`config.mk`:
```
export PLATFORM = ihp-sg13g2
export DESIGN_NAME = sobel_sequencer
export DESIGN_NICKNAME = d
export VERILOG_FILES = /design/src/rtl/sobel_sequencer_pkg.sv /design/src/rtl/sobel_result_fifo.sv /design/src/rtl/sobel_sequencer.sv
export SDC_FILE = /design/constraint.sdc
export NUM_CORES = 1
export LEC_CHECK = 0
export ABC_AREA = 1
export BUFFER_PORTS_ARGS = -buffer_cell sg13g2_buf_2
export CORE_ASPECT_RATIO = 1.1
export CORE_MARGIN = 18
export CORE_UTILIZATION = 39
export DETAILED_ROUTE_END_ITERATION = 10
export GPL_TIMING_DRIVEN = 0
export PLACE_DENSITY = 0.56
export SYNTH_ARGS = -nofsm -noshare
export SYNTH_HDL_FRONTEND = slang
export SYNTH_SLANG_ARGS = --single-unit
```
`constraint.sdc`:
```
create_clock -name I_CLK -period 7.7 [get_ports I_CLK]
set_input_delay 0.385 -clock I_CLK [delete_from_list [all_inputs] [get_ports I_CLK]]
set_output_delay 0.385 -clock I_CLK [all_outputs]
set_load 0.02 [all_outputs]
```
`src/rtl/sobel_sequencer_pkg.sv`:
```
// Shared constants, FSM state type and the frame-border helper for the
// sobel sequencing path.
package sobel_sequencer_pkg;

   localparam int H_ACT_DEF        = 640;
   localparam int V_ACT_DEF        = 480;
   localparam int FIFO_DEPTH_DEF   = 8;
   localparam int DONE_TIMEOUT_DEF = 15;
   localparam int PIX_W            = 8;

   typedef enum logic [1:0] {
      ST_IDLE      = 2'd0,
      ST_LAUNCH    = 2'd1,
      ST_WAIT_DONE = 2'd2,
      ST_PUSH      = 2'd3
   } seq_state_e;

   function automatic logic is_border(input int unsigned row, input int unsigned col,
                                      input int unsigned h_act, input int unsigned v_act);
      return (row == 32'd0) || (row == v_act - 32'd1) ||
             (col == 32'd0) || (col == h_act - 32'd1);
   endfunction

endpackage

```
`src/rtl/sobel_result_fifo.sv`:
```
// Show-ahead result FIFO: head is visible on rdata whenever not empty;
// a push into an empty FIFO appears one cycle later (no bypass).
module sobel_result_fifo #(
   parameter int DEPTH = 8,
   parameter int WIDTH = 8
) (
   input  logic                     clk,
   input  logic                     rst,
   input  logic                     push,
   input  logic                     pop,
   input  logic [WIDTH-1:0]         wdata,
   output logic [WIDTH-1:0]         rdata,
   output logic                     full,
   output logic                     empty,
   output logic [$clog2(DEPTH):0]   level
);
   localparam int AW = $clog2(DEPTH);
   localparam int LW = AW + 1;

   logic [WIDTH-1:0] mem_q [DEPTH];
   logic [WIDTH-1:0] mem_d [DEPTH];
   logic [AW-1:0]    wr_ptr_q, wr_ptr_d;
   logic [AW-1:0]    rd_ptr_q, rd_ptr_d;
   logic [LW-1:0]    level_q, level_d;
   logic             do_push_s;
   logic             do_pop_s;

   assign empty = (level_q == LW'(0));
   assign full  = (level_q == LW'(DEPTH));
   assign level = level_q;
   assign rdata = mem_q[rd_ptr_q];

   // a full FIFO still accepts a write when the head leaves in the same cycle
   assign do_pop_s  = pop & ~empty;
   assign do_push_s = push & (~full | do_pop_s);

   always_comb begin
      mem_d    = mem_q;
      wr_ptr_d = wr_ptr_q;
      rd_ptr_d = rd_ptr_q;
      level_d  = level_q;
      if (do_push_s) begin
         mem_d[wr_ptr_q] = wdata;
         wr_ptr_d        = wr_ptr_q + AW'(1);
      end else begin
         wr_ptr_d = wr_ptr_q;
      end
      if (do_pop_s) begin
         rd_ptr_d = rd_ptr_q + AW'(1);
      end else begin
         rd_ptr_d = rd_ptr_q;
      end
      case ({do_push_s, do_pop_s})
         2'b10:   level_d = level_q + LW'(1);
         2'b01:   level_d = level_q - LW'(1);
         default: level_d = level_q;
      endcase
   end

   always_ff @(posedge clk or posedge rst) begin
      if (rst) begin
         mem_q    <= '{default: '0};
         wr_ptr_q <= '0;
         rd_ptr_q <= '0;
         level_q  <= '0;
      end else begin
         mem_q    <= mem_d;
         wr_ptr_q <= wr_ptr_d;
         rd_ptr_q <= rd_ptr_d;
         level_q  <= level_d;
      end
   end

endmodule

```
`src/rtl/sobel_sequencer.sv`:
```
// Sequences the shared sobel engine per matrix-ready event, forces zero on
// frame-border pixels and queues results for the output stage.
module sobel_sequencer
   import sobel_sequencer_pkg::*;
#(
   parameter int H_ACT        = H_ACT_DEF,
   parameter int V_ACT        = V_ACT_DEF,
   parameter int FIFO_DEPTH   = FIFO_DEPTH_DEF,
   parameter int DONE_TIMEOUT = DONE_TIMEOUT_DEF
) (
   input  logic                            I_CLK,
   input  logic                            I_RESET,
   input  logic                            I_ENABLE,
   input  logic                            I_MATRIX_READY,
   input  logic [$clog2(H_ACT)-1:0]        I_MATRIX_COL,
   input  logic [$clog2(V_ACT)-1:0]        I_MATRIX_ROW,
   output logic                            O_SOBEL_START,
   output logic [$clog2(V_ACT)-1:0]        O_SOBEL_ROW,
   output logic [$clog2(H_ACT)-1:0]        O_SOBEL_COL,
   input  logic                            I_SOBEL_DONE,
   input  logic [PIX_W-1:0]                I_SOBEL_OUT,
   output logic                            O_PIX_VALID,
   output logic [PIX_W-1:0]                O_PIX_DATA,
   input  logic                            I_PIX_READY,
   output logic [$clog2(FIFO_DEPTH):0]     O_FIFO_LEVEL,
   output logic                            O_FRAME_START,
   output logic                            O_OVERFLOW,
   output logic                            O_TIMEOUT,
   input  logic                            I_CLR_STATUS
);
   localparam int COL_W = $clog2(H_ACT);
   localparam int ROW_W = $clog2(V_ACT);
   localparam int TMO_W = $clog2(DONE_TIMEOUT + 1);

   seq_state_e        state_q, state_d;
   logic              pend_vld_q, pend_vld_d;
   logic [ROW_W-1:0]  pend_row_q, pend_row_d;
   logic [COL_W-1:0]  pend_col_q, pend_col_d;
   logic [ROW_W-1:0]  row_q, row_d;
   logic [COL_W-1:0]  col_q, col_d;
   logic [PIX_W-1:0]  data_q, data_d;
   logic [TMO_W-1:0]  tmo_cnt_q, tmo_cnt_d;
   logic              start_q, start_d;
   logic              frame_q, frame_d;
   logic              ovf_q, ovf_d;
   logic              tmo_q, tmo_d;
   logic              ovf_set_s, tmo_set_s;
   logic              ev_s, src_vld_s;
   logic [ROW_W-1:0]  src_row_s;
   logic [COL_W-1:0]  src_col_s;
   logic              fifo_push_s, fifo_full_s, fifo_empty_s, push_ok_s;

   assign ev_s        = I_MATRIX_READY & I_ENABLE;
   assign src_vld_s   = pend_vld_q | ev_s;
   assign src_row_s   = pend_vld_q ? pend_row_q : I_MATRIX_ROW;
   assign src_col_s   = pend_vld_q ? pend_col_q : I_MATRIX_COL;
   assign fifo_push_s = (state_q == ST_PUSH);
   assign push_ok_s   = ~fifo_full_s | I_PIX_READY;

   // next-state, pending slot, status flags
   always_comb begin
      state_d    = state_q;
      pend_vld_d = pend_vld_q;
      pend_row_d = pend_row_q;
      pend_col_d = pend_col_q;
      row_d      = row_q;
      col_d      = col_q;
      data_d     = data_q;
      tmo_cnt_d  = tmo_cnt_q;
      start_d    = 1'b0;
      frame_d    = 1'b0;
      ovf_set_s  = 1'b0;
      tmo_set_s  = 1'b0;

      // in IDLE a held entry is consumed; a simultaneous new event takes its place
      if (state_q == ST_IDLE) begin
         pend_vld_d = pend_vld_q & ev_s;
         if (pend_vld_q & ev_s) begin
            pend_row_d = I_MATRIX_ROW;
            pend_col_d = I_MATRIX_COL;
         end else begin
            pend_row_d = pend_row_q;
            pend_col_d = pend_col_q;
         end
      end else if (ev_s) begin
         if (pend_vld_q) begin
            ovf_set_s = 1'b1;
         end else begin
            pend_vld_d = 1'b1;
            pend_row_d = I_MATRIX_ROW;
            pend_col_d = I_MATRIX_COL;
         end
      end else begin
         pend_vld_d = pend_vld_q;
      end

      case (state_q)
         ST_IDLE: begin
            if (src_vld_s) begin
               row_d   = src_row_s;
               col_d   = src_col_s;
               frame_d = (src_row_s == '0) && (src_col_s == '0);
               if (is_border(32'(src_row_s), 32'(src_col_s), 32'(H_ACT), 32'(V_ACT))) begin
                  data_d  = '0;
                  state_d = ST_PUSH;
               end else begin
                  start_d = 1'b1;
                  state_d = ST_LAUNCH;
               end
            end else begin
               state_d = ST_IDLE;
            end
         end
         ST_LAUNCH: begin
            tmo_cnt_d = '0;
            state_d   = ST_WAIT_DONE;
         end
         ST_WAIT_DONE: begin
            if (I_SOBEL_DONE) begin
               data_d  = I_SOBEL_OUT;
               state_d = ST_PUSH;
            end else if (tmo_cnt_q == TMO_W'(DONE_TIMEOUT - 1)) begin
               data_d    = '0;
               tmo_set_s = 1'b1;
               state_d   = ST_PUSH;
            end else begin
               tmo_cnt_d = tmo_cnt_q + TMO_W'(1);
            end
         end
         ST_PUSH: begin
            if (push_ok_s) begin
               state_d = ST_IDLE;
            end else begin
               state_d = ST_PUSH;
            end
         end
         default: state_d = ST_IDLE;
      endcase

      ovf_d = ovf_set_s | (ovf_q & ~I_CLR_STATUS);
      tmo_d = tmo_set_s | (tmo_q & ~I_CLR_STATUS);
   end

   // state and output registers
   always_ff @(posedge I_CLK or posedge I_RESET) begin
      if (I_RESET) begin
         state_q    <= ST_IDLE;
         pend_vld_q <= 1'b0;
         pend_row_q <= '0;
         pend_col_q <= '0;
         row_q      <= '0;
         col_q      <= '0;
         data_q     <= '0;
         tmo_cnt_q  <= '0;
         start_q    <= 1'b0;
         frame_q    <= 1'b0;
         ovf_q      <= 1'b0;
         tmo_q      <= 1'b0;
      end else begin
         state_q    <= state_d;
         pend_vld_q <= pend_vld_d;
         pend_row_q <= pend_row_d;
         pend_col_q <= pend_col_d;
         row_q      <= row_d;
         col_q      <= col_d;
         data_q     <= data_d;
         tmo_cnt_q  <= tmo_cnt_d;
         start_q    <= start_d;
         frame_q    <= frame_d;
         ovf_q      <= ovf_d;
         tmo_q      <= tmo_d;
      end
   end

   sobel_result_fifo #(
      .DEPTH (FIFO_DEPTH),
      .WIDTH (PIX_W)
   ) u_fifo (
      .clk   (I_CLK),
      .rst   (I_RESET),
      .push  (fifo_push_s),
      .pop   (I_PIX_READY),
      .wdata (data_q),
      .rdata (O_PIX_DATA),
      .full  (fifo_full_s),
      .empty (fifo_empty_s),
      .level (O_FIFO_LEVEL)
   );

   assign O_PIX_VALID   = ~fifo_empty_s;
   assign O_SOBEL_START = start_q;
   assign O_SOBEL_ROW   = row_q;
   assign O_SOBEL_COL   = col_q;
   assign O_FRAME_START = frame_q;
   assign O_OVERFLOW    = ovf_q;
   assign O_TIMEOUT     = tmo_q;

endmodule

```
==> results.py, run 1 <==
metrics = {
    "setup_path": {
        "critPathMostFrequentCell": "buf_1",
        "path_delay_family": "buffers and inverters",
        "worstSetupPathType": "flop to primary output",
        "worstPathArrival_ns": 2.01,
        "end_kind": "primary output",
        "path_cells": "buf_2 > buf_1 > nand2_1 > inv_1 > buf_1 > buf_1 > a221oi_1 > a21oi_1 > buf_2",
        "cpMaxStageDelayCell": "buf_1",
        "max_stage_delay_ns": 0.22,
        "required_ns": 7.32,
        "cp-start-kind": "flop",
        "path_buf_inv": 6,
        "cp_max_fo": 8,
    },
    "finish": {
        "nFillCells": 1618,
        "regArea_mm2": 0.006418,
        "final_cell_mix": "nand2_1 (157), dfrbpq_1 (131), o21ai_1 (117)",
        "drive_above_1_share_pct": 17.90,
        "fin_cells": 838,
        "area_growth_pct": 22.18,
        "multiInputGateArea_mm2": 0.004122,
        "final_nets": 871,
        "final_common_cell": "nand2_1",
        "n_antenna_cell": 0,
    },
    "grt": {
        "antenna_found_initial": 0,
        "grt_pass1_wl_um": 37880,
        "grtUsageTotal_pct": 7.968,
        "grt_pass1_vias": 5441,
        "grt_overflow": 0,
        "grt_max_degree": 17,
    },
    "timing": {
        "fin_crit_ns": 2.399,
        "fmax_mhz": 416.8,
        "fanout_violations": 1,
        "tns_ns": 0,
        "setup_viol": 0,
        "rsz0062_at_grt": "no",
        "max-slew-margin-rel_pct": 81.35,
        "maxSlewViolCount": 0,
        "hold_viol_final": 0,
        "worst_pin_slew_ns": 0.4677,
        "clock_skew_ns": 0.007774,
        "post-route-period-util_pct": 31.16,
    },
    "pwr": {
        "p_leak_nw": 987.5,
        "power.switching_mw": 0.8692,
        "cellPowerDensity_mw_per_mm2": 227.8,
        "p_comb_share_pct": 27.0,
        "intPower_mw": 2.251,
        "p_seq_share_pct": 45.2,
        "vdd_drop_max_mv": 3.083,
        "switching_share_pct": 27.85,
        "clkPwrFrac_pct": 27.8,
    },
    "flow_run": {
        "cap_violations": 0,
    },
    "drt": {
        "num_vias": 5298,
        "dr.first_iter.drc_count": 362,
        "routed-wl-metal4_um": 720,
        "metal3_length_um": 10280,
        "drt-total-wl_um": 24330,
        "drc": 0,
        "wl_metal2_um": 13320,
        "wl_per_cell_um": 29.03,
        "via_per_inst": 6.322,
        "ant_nets": 0,
        "firstDrtPassIters": 4,
    },
    "clocking": {
        "path_clk_slew_ns": 0.02,
        "cts_buffers": 49,
        "postCtsSetupBuffers": 0,
        "ctsHtreeMaxLevel": 5,
        "clockBufferDepth": 3,
        "cts_tree": "done",
        "clock-sinks": 131,
        "cts_hold_buf": 0,
        "ctsResizeCount": 0,
        "clkLatencyLatePin_ns": 0.37,
        "cts-root-buf": "buf_8",
    },
    "die": {
        "dieHeight_um": 213.9,
        "tap_cells": 0,
        "core_area_mm2": 0.02804,
        "rows": 46,
        "io_pins": 70,
        "die_area_mm2": 0.04227,
        "initial_utilization_pct": 39.99,
        "dieWidth_um": 197.7,
    },
    "yosys": {
        "ys_seq_area_share_pct": 57.22,
        "synth_top_area_share_pct": 57.22,
        "syn_inst": 670,
        "ys_seq_elements": 131,
        "yosysWarnings": 1,
        "syn_nets": 704,
        "yosysTopAreaCell": "dfrbpq_1",
        "synth_area_leaders": "dfrbpq_1 (57%), nand2_1 (10%), o21ai_1 (9.5%)",
        "ys.flop_type": "dfrbpq_1",
        "syn_area_mm2": 0.01121,
        "syn_area_per_cell_um2": 16.74,
        "ys_types": 30,
    },
    "placed_design": {
        "hpwl_um": 18460,
        "placedCellCount": 786,
        "gp_congestion": 0.5358,
        "numPortBuffers": 69,
    },
    "worst_hold_path": {
        "min_path_type": "input pin to flop",
    },
    "outcome": {
        "status": "finished with violations",
        "violations": "max-fanout violations",
    },
}
worst reg2reg max path: stages (launching register included):
cell      delay, ns
dfrbpq_1       0.21
buf_16         0.10
buf_8          0.07
buf_1          0.18
o21ai_1        0.15
inv_1          0.09
nand4_1        0.16
nor2_1         0.16
nor2_2         0.06
nand2_2        0.06
nand2_2        0.05
nand2_2        0.04
nand2_2        0.12
nand2_1        0.06
nand2_1        0.05
cell type report:
cell class / instances / share of cell area, %
Clock inverter: 3 / 0.1192
Buffer: 26 / 2.304
Timing Repair Buffer: 116 / 7.058
Clock buffer: 49 / 10.98
Inverter: 65 / 2.622
Sequential cell: 131 / 46.84
Multi-Input combinational cell: 448 / 30.08
kinds of logic after synthesis:
kind of cell | after synthesis | synth area share (%)
and+or+nand+nor | 256 | 18.20
AOI/OAI and AO/OA | 164 | 14.25
DFF | 131 | 57.22
buffers and inverters | 91 | 6.019
muxes | 21 | 3.398
xor gates and xnor gates | 7 | 0.9060
flip-flops by register name, indices dropped and copies added (netlist names), 2 cells and up:
name             cells
pend_row_q           9
u_fifo.level         4
data_q               8
state_q              2
tmo_cnt_q            4
u_fifo.wr_ptr_q      3
u_fifo.mem_q        64
O_SOBEL_ROW          9
O_SOBEL_COL         10
u_fifo.rd_ptr_q      3
pend_col_q          10
per-stage QoR:
stage / hold WS (ns) / worst slack [ns] / instance area, um^2 / total power [mW] / util [%]
final: 0.1593 / 5.301 / 13700 / 3.122 / 48.86
after global routing: 0.1462 / 5.053 / 13700 / 3.284 / 48.86
after CTS: 0.1424 / 5.255 / 13700 / 3.131 / 48.86
after detailed placement: 0.2782 / 5.665 / 12180 / 2.258 / 43.44
after global placement: 0.2749 / 3.918 / 11840 / 2.218 / 42.22
after floorplan: 0.2654 / 4.868 / 11210 / 1.963 / -
synthesized netlist by cell type (7+ instances only):
library cell	instances
nand2_1	157
dfrbpq_1	131
o21ai_1	117
inv_1	64
nor2_1	27
a21oi_1	22
mux2_1	21
nand3_1	16
buf_1	15
a221oi_1	14
nand2_2	14
nand2b_1	10
nor2b_1	7
xnor2_1	7
final timing paths:
| path | startpoint | endpoint | slack (ns) | cells after the start |
|---|---|---|---|---|
| min reg2reg | data_q[7] | data_q[7] | 0.28 | 2 |
| min in group asynchronous | I_RESET | u_fifo.level[2] | 0.56 | 4 |
| max | u_fifo.rd_ptr_q[0] | O_PIX_DATA[1] | 5.30 | 9 |
| max reg2reg | pend_vld_q | data_q[1] | 6.03 | 14 |
| min | I_CLR_STATUS | O_TIMEOUT | 0.16 | 2 |
| max in group asynchronous | I_RESET | pend_col_q[3] | 6.44 | 7 |
power by group through the flow:
stage          Clock, mW  Combinational [mW]  Sequential [mW]
6_report           0.867               0.842             1.41
5_1_grt            0.913               0.938             1.43
4_1_cts            0.873               0.844             1.41
3_5_place_dp           0               0.839             1.42
3_3_place_gp           0               0.796             1.42
2_1_floorplan          0               0.533             1.43
metal layers:
layer	GRT usage (%)	vias to the layer above	part of all wire (%)
Metal5	0	-	0
Metal4	0.2116	0	3.0
Metal3	11.75	138	42
Metal2	21.01	2483	55
Metal1	-	2677	-
Note: power is estimated with default switching activity, not from simulation.
==> run 2, diff against run 1 <==
==> constraint.sdc (replaced) <==
create_clock -name I_CLK -period 2.3 [get_ports I_CLK]
set_input_delay 0.115 -clock I_CLK [delete_from_list [all_inputs] [get_ports I_CLK]]
set_output_delay 0.115 -clock I_CLK [all_outputs]
set_load 0.02 [all_outputs]
==> results.py, run 2 (synthesis gave the netlist of run 1 again) <==
metrics = {
    "timing": {
        "fmax_mhz": 478.0,
        "fin_crit_ns": 2.092,
        "worst_pin_slew_ns": 0.4886,
        "rsz0062_at_grt": "no",
        "max-slew-margin-rel_pct": 80.51,
        "hold_viol_final": 0,
        "tns_ns": 0,
        "fanout_violations": 1,
        "maxSlewViolCount": 0,
        "fin_ws_ns": 0.2078,
        "clock_skew_ns": 0.008582,
        "setup_viol": 0,
        "post-route-period-util_pct": 90.96,
        "whs_ns": 0.03837,
    },
    "drt": {
        "wl_per_cell_um": 28.17,
        "drt-total-wl_um": 24420,
        "firstDrtPassIters": 5,
        "ant_nets": 0,
        "dr.first_iter.drc_count": 299,
        "num_vias": 5448,
        "via_per_inst": 6.284,
        "drc": 0,
    },
    "pwr": {
        "p_comb_share_pct": 27.1,
        "vdd_drop_max_mv": 6.519,
        "clkPwrFrac_pct": 27.8,
        "power.switching_mw": 2.909,
        "cellPowerDensity_mw_per_mm2": 737.8,
        "power_mw": 10.47,
        "p_leak_nw": 964.9,
        "p_seq_share_pct": 45.1,
        "intPower_mw": 7.564,
        "switching_share_pct": 27.77,
    },
    "setup_path": {
        "max_stage_delay_ns": 0.24,
        "cp-start-kind": "flop",
        "path_buf_inv": 6,
        "required_ns": 2.18,
        "cp_max_fo": 8,
        "cpMaxStageDelayCell": "buf_1",
        "worstPathArrival_ns": 1.98,
        "worstSetupPathType": "flop to primary output",
        "end_kind": "primary output",
        "path_delay_family": "buffers and inverters",
        "critPathMostFrequentCell": "buf_1",
        "path_cells": "buf_2 > buf_1 > nand2_1 > inv_1 > buf_1 > buf_1 > a221oi_1 > a21oi_1 > buf_2",
    },
    "worst_hold_path": {
        "min_path_type": "input pin to flop",
    },
    "finish": {
        "final_cell_mix": "nand2_1 (157), dfrbpq_1 (131), o21ai_1 (117)",
        "largest_reg_flops": 64,
        "n_antenna_cell": 0,
        "design_area_mm2": 0.01420,
        "final_nets": 900,
        "nFillCells": 1605,
        "fin_cells": 867,
        "drive_above_1_share_pct": 17.42,
        "post-route-util_pct": 50.62,
        "regMostFlops": "u_fifo.mem_q",
        "area_growth_pct": 26.58,
        "final_common_cell": "nand2_1",
    },
    "clocking": {
        "cts_buffers": 49,
        "ctsHtreeMaxLevel": 5,
        "clkLatencyLatePin_ns": 0.37,
        "postCtsSetupBuffers": 0,
        "clockBufferDepth": 3,
        "cts-root-buf": "buf_8",
        "cts_hold_buf": 31,
        "cts_tree": "done",
        "path_clk_slew_ns": 0.02,
        "ctsResizeCount": 0,
        "clock-sinks": 131,
    },
    "flow_run": {
        "cap_violations": 0,
    },
    "die": {
        "die_area_mm2": 0.04227,
        "dieWidth_um": 197.7,
        "tap_cells": 0,
        "dieHeight_um": 213.9,
        "core_area_mm2": 0.02804,
        "rows": 46,
        "initial_utilization_pct": 39.99,
        "io_pins": 70,
    },
    "grt": {
        "antenna_found_initial": 0,
        "grtUsageTotal_pct": 7.864,
        "grt_max_degree": 17,
        "grt_pass1_vias": 5615,
        "grt_pass1_wl_um": 37990,
        "grt_overflow": 0,
    },
    "placed_design": {
        "pre_cts_slack_ns": 0.5887,
        "post_dp_cell_area_mm2": 0.01217,
        "numPortBuffers": 69,
        "hpwl_um": 18210,
        "placedCellCount": 784,
        "gp_congestion": 0.5217,
    },
    "outcome": {
        "violations": "max-fanout violations",
        "status": "finished with violations",
    },
}
==> run 2: final timing paths <==
| path | endpoint | start | slack [ns] | cells past startpoint |
|---|---|---|---|---|
| min reg2reg | u_fifo.mem_q[23] | u_fifo.mem_q[23] | 0.29 | 2 |
| min | u_fifo.rd_ptr_q[0] | I_PIX_READY | 0.04 | 4 |
| max | O_PIX_DATA[6] | u_fifo.rd_ptr_q[0] | 0.21 | 9 |
| max in group asynchronous | u_fifo.mem_q[37] | I_RESET | 1.31 | 6 |
| min in group asynchronous | u_fifo.level[1] | I_RESET | 0.31 | 4 |
| max reg2reg | data_q[0] | pend_vld_q | 0.61 | 14 |
==> run 2: worst min-delay path, cell delays in order <==
cell and delay, ns:
buf_2 0.06, inv_1 0.05, a21oi_2 0.07, xnor2_1 0.06
==> run 2: area by class of cell <==
class	count	area [um^2]	share of cell area (%)
Buffer	26	315.7	2.224
Timing Repair Buffer	145	1459	10.28
Clock buffer	49	1504	10.60
Sequential cell	131	6418	45.21
Inverter	65	361.1	2.543
Clock inverter	3	16.33	0.1150
Multi-Input combinational cell	448	4122	29.04
==> run 2: per-layer routing <==
| layer | vias up | wire length [um] | GRT usage (%) |
|---|---|---|---|
| Metal5 | - | 52 | 0 |
| Metal4 | 3 | 920 | 0.2116 |
| Metal3 | 144 | 10420 | 11.98 |
| Metal2 | 2584 | 13030 | 20.23 |
| Metal1 | 2717 | - | - |
==> run 2: power groups by stage <==
stage	Sequential, mW	Clock [mW]	Combinational [mW]
after CTS	4.73	2.93	2.86
after global routing	4.80	3.05	3.17
after global placement	4.74	0	2.67
final	4.73	2.91	2.84
after floorplan	4.77	0	1.78
after detailed placement	4.74	0	2.81
==> run 3, diff against run 2 <==
--- a/config.mk
+++ b/config.mk
@@ -13,6 +13,7 @@
 export DETAILED_ROUTE_END_ITERATION = 10
 export GPL_TIMING_DRIVEN = 0
 export PLACE_DENSITY = 0.56
+export REMOVE_ABC_BUFFERS = 1
 export SYNTH_ARGS = -nofsm -noshare
 export SYNTH_HDL_FRONTEND = slang
 export SYNTH_SLANG_ARGS = --single-unit
==> results.py, run 3 (synthesis gave the netlist of run 1 again) <==
metrics = {
    "outcome": {
        "status": "finished with violations",
        "violations": "max-fanout violations",
    },
    "die": {
        "rows": 46,
        "initial_utilization_pct": 39.99,
        "core_area_mm2": 0.02804,
        "dieHeight_um": 213.9,
        "tap_cells": 0,
        "dieWidth_um": 197.7,
        "io_pins": 70,
        "die_area_mm2": 0.04227,
    },
    "placed_design": {
        "placedCellCount": 776,
        "post_dp_cell_area_mm2": 0.01198,
        "gp_congestion": 0.5136,
        "hpwl_um": 17230,
        "numPortBuffers": 69,
    },
    "drt": {
        "num_vias": 5314,
        "dr.first_iter.drc_count": 263,
        "drt-total-wl_um": 23120,
        "wl_per_cell_um": 26.89,
        "firstDrtPassIters": 4,
        "via_per_inst": 6.179,
        "ant_nets": 0,
        "drc": 0,
    },
    "flow_run": {
        "cap_violations": 0,
    },
    "pwr": {
        "cellPowerDensity_mw_per_mm2": 732.1,
        "vdd_drop_max_mv": 7.361,
        "power_mw": 10.27,
        "p_leak_nw": 975.5,
    },
    "timing": {
        "max-slew-margin-rel_pct": 76.41,
        "setup_viol": 0,
        "whs_ns": 0.04613,
        "worst_pin_slew_ns": 0.5915,
        "post-route-period-util_pct": 90.84,
        "hold_viol_final": 0,
        "clock_skew_ns": 0.007228,
        "rsz0062_at_grt": "no",
        "fanout_violations": 1,
        "tns_ns": 0,
        "maxSlewViolCount": 0,
        "fin_crit_ns": 2.089,
        "fmax_mhz": 478.6,
    },
    "setup_path": {
        "required_ns": 2.18,
        "cp_max_fo": 8,
        "cp-start-kind": "flop",
        "end_kind": "primary output",
        "worstSetupPathType": "flop to primary output",
        "worstPathArrival_ns": 1.97,
    },
    "finish": {
        "n_antenna_cell": 0,
        "design_area_mm2": 0.01403,
        "drive_above_1_share_pct": 16.16,
        "final_nets": 893,
        "regMostFlops": "u_fifo.mem_q",
        "fin_cells": 860,
        "final_cell_mix": "nand2_1 (157), dfrbpq_1 (131), o21ai_1 (117)",
        "largest_reg_flops": 64,
        "area_growth_pct": 25.06,
        "final_common_cell": "nand2_1",
        "nFillCells": 1592,
    },
    "clocking": {
        "clock-sinks": 131,
        "cts-root-buf": "buf_8",
        "cts_tree": "done",
        "clockBufferDepth": 3,
        "clkLatencyLatePin_ns": 0.37,
        "ctsResizeCount": 0,
        "postCtsSetupBuffers": 0,
        "path_clk_slew_ns": 0.02,
        "cts_buffers": 49,
        "ctsHtreeMaxLevel": 5,
    },
    "grt": {
        "grt_pass1_wl_um": 36270,
        "antenna_found_initial": 0,
        "grt_pass1_vias": 5525,
        "grtUsageTotal_pct": 7.503,
        "grt_overflow": 0,
        "grt_max_degree": 17,
    },
    "worst_hold_path": {
        "min_path_type": "input pin to flop",
    },
}
[run 3: cell count changes in the layout (fill, tap and decap cells not counted), sizes merged]
cell | previous run | this run
dlygate4sd3 | 31 | 32
buf | 189 | 181
[run 3: cell type report]
cell class                      count  area (um^2)  area share [%]
Timing Repair Buffer              164         1606           11.45
Clock buffer                       49         1504           10.72
Sequential cell                   131         6418           45.76
Inverter                           65        359.3           2.561
Clock inverter                      3        16.33          0.1164
Multi-Input combinational cell    448         4122           29.39
[run 3: through the flow]
stage / worst slack (ns) / util (%)
global placement: -1.168 / 41.10
finish: 0.2107 / 50.01
floorplan: -0.2619 / -
detailed placement: 0.4484 / 42.73
global route: 0.05578 / 50.01
CTS: 0.2071 / 50.01
[run 3: timing repair]
item                                    CTS  global route
hold endpoints to repair                 30             0
endpoints found under the setup margin    0             0
hold buffers                             32             0
[run 3: critical path: stages (launching register included)]
cell and delay (ns):
dfrbpq_1 0.24, inv_1 0.09, buf_1 0.18, nor2_1 0.19, buf_1 0.25, buf_1 0.24, a21o_1 0.16, a221oi_1 0.04
a21oi_1 0.10, buf_2 0.12
[run 3: path summary, 6_finish.rpt]
| check | from | to | slack [ns] | depth (start not counted) |
|---|---|---|---|---|
| setup / recovery | u_fifo.rd_ptr_q[1] | O_PIX_DATA[6] | 0.21 | 9 |
| hold / removal | I_SOBEL_DONE | tmo_cnt_q[0] | 0.05 | 4 |
| setup reg to reg | pend_vld_q | data_q[5] | 0.47 | 13 |
| hold reg to reg | pend_col_q[0] | pend_col_q[0] | 0.29 | 2 |
| max in group asynchronous | I_RESET | pend_row_q[1] | 1.35 | 6 |
| min in group asynchronous | I_RESET | u_fifo.mem_q[62] | 0.15 | 3 |
[run 3: routing by layer]
layer	up-vias	global-route usage, %	routed length, um
Metal5	-	0	0
Metal4	0	0.06347	687
Metal3	88	12.76	10860
Metal2	2511	17.73	11580
Metal1	2715	-	-
[run 3: where the power goes]
| part | switching [mW] | internal (mW) |
|---|---|---|
| Combinational | 1.63 | 0.989 |
| Sequential | 0.355 | 4.40 |
| Clock | 0.835 | 2.06 |
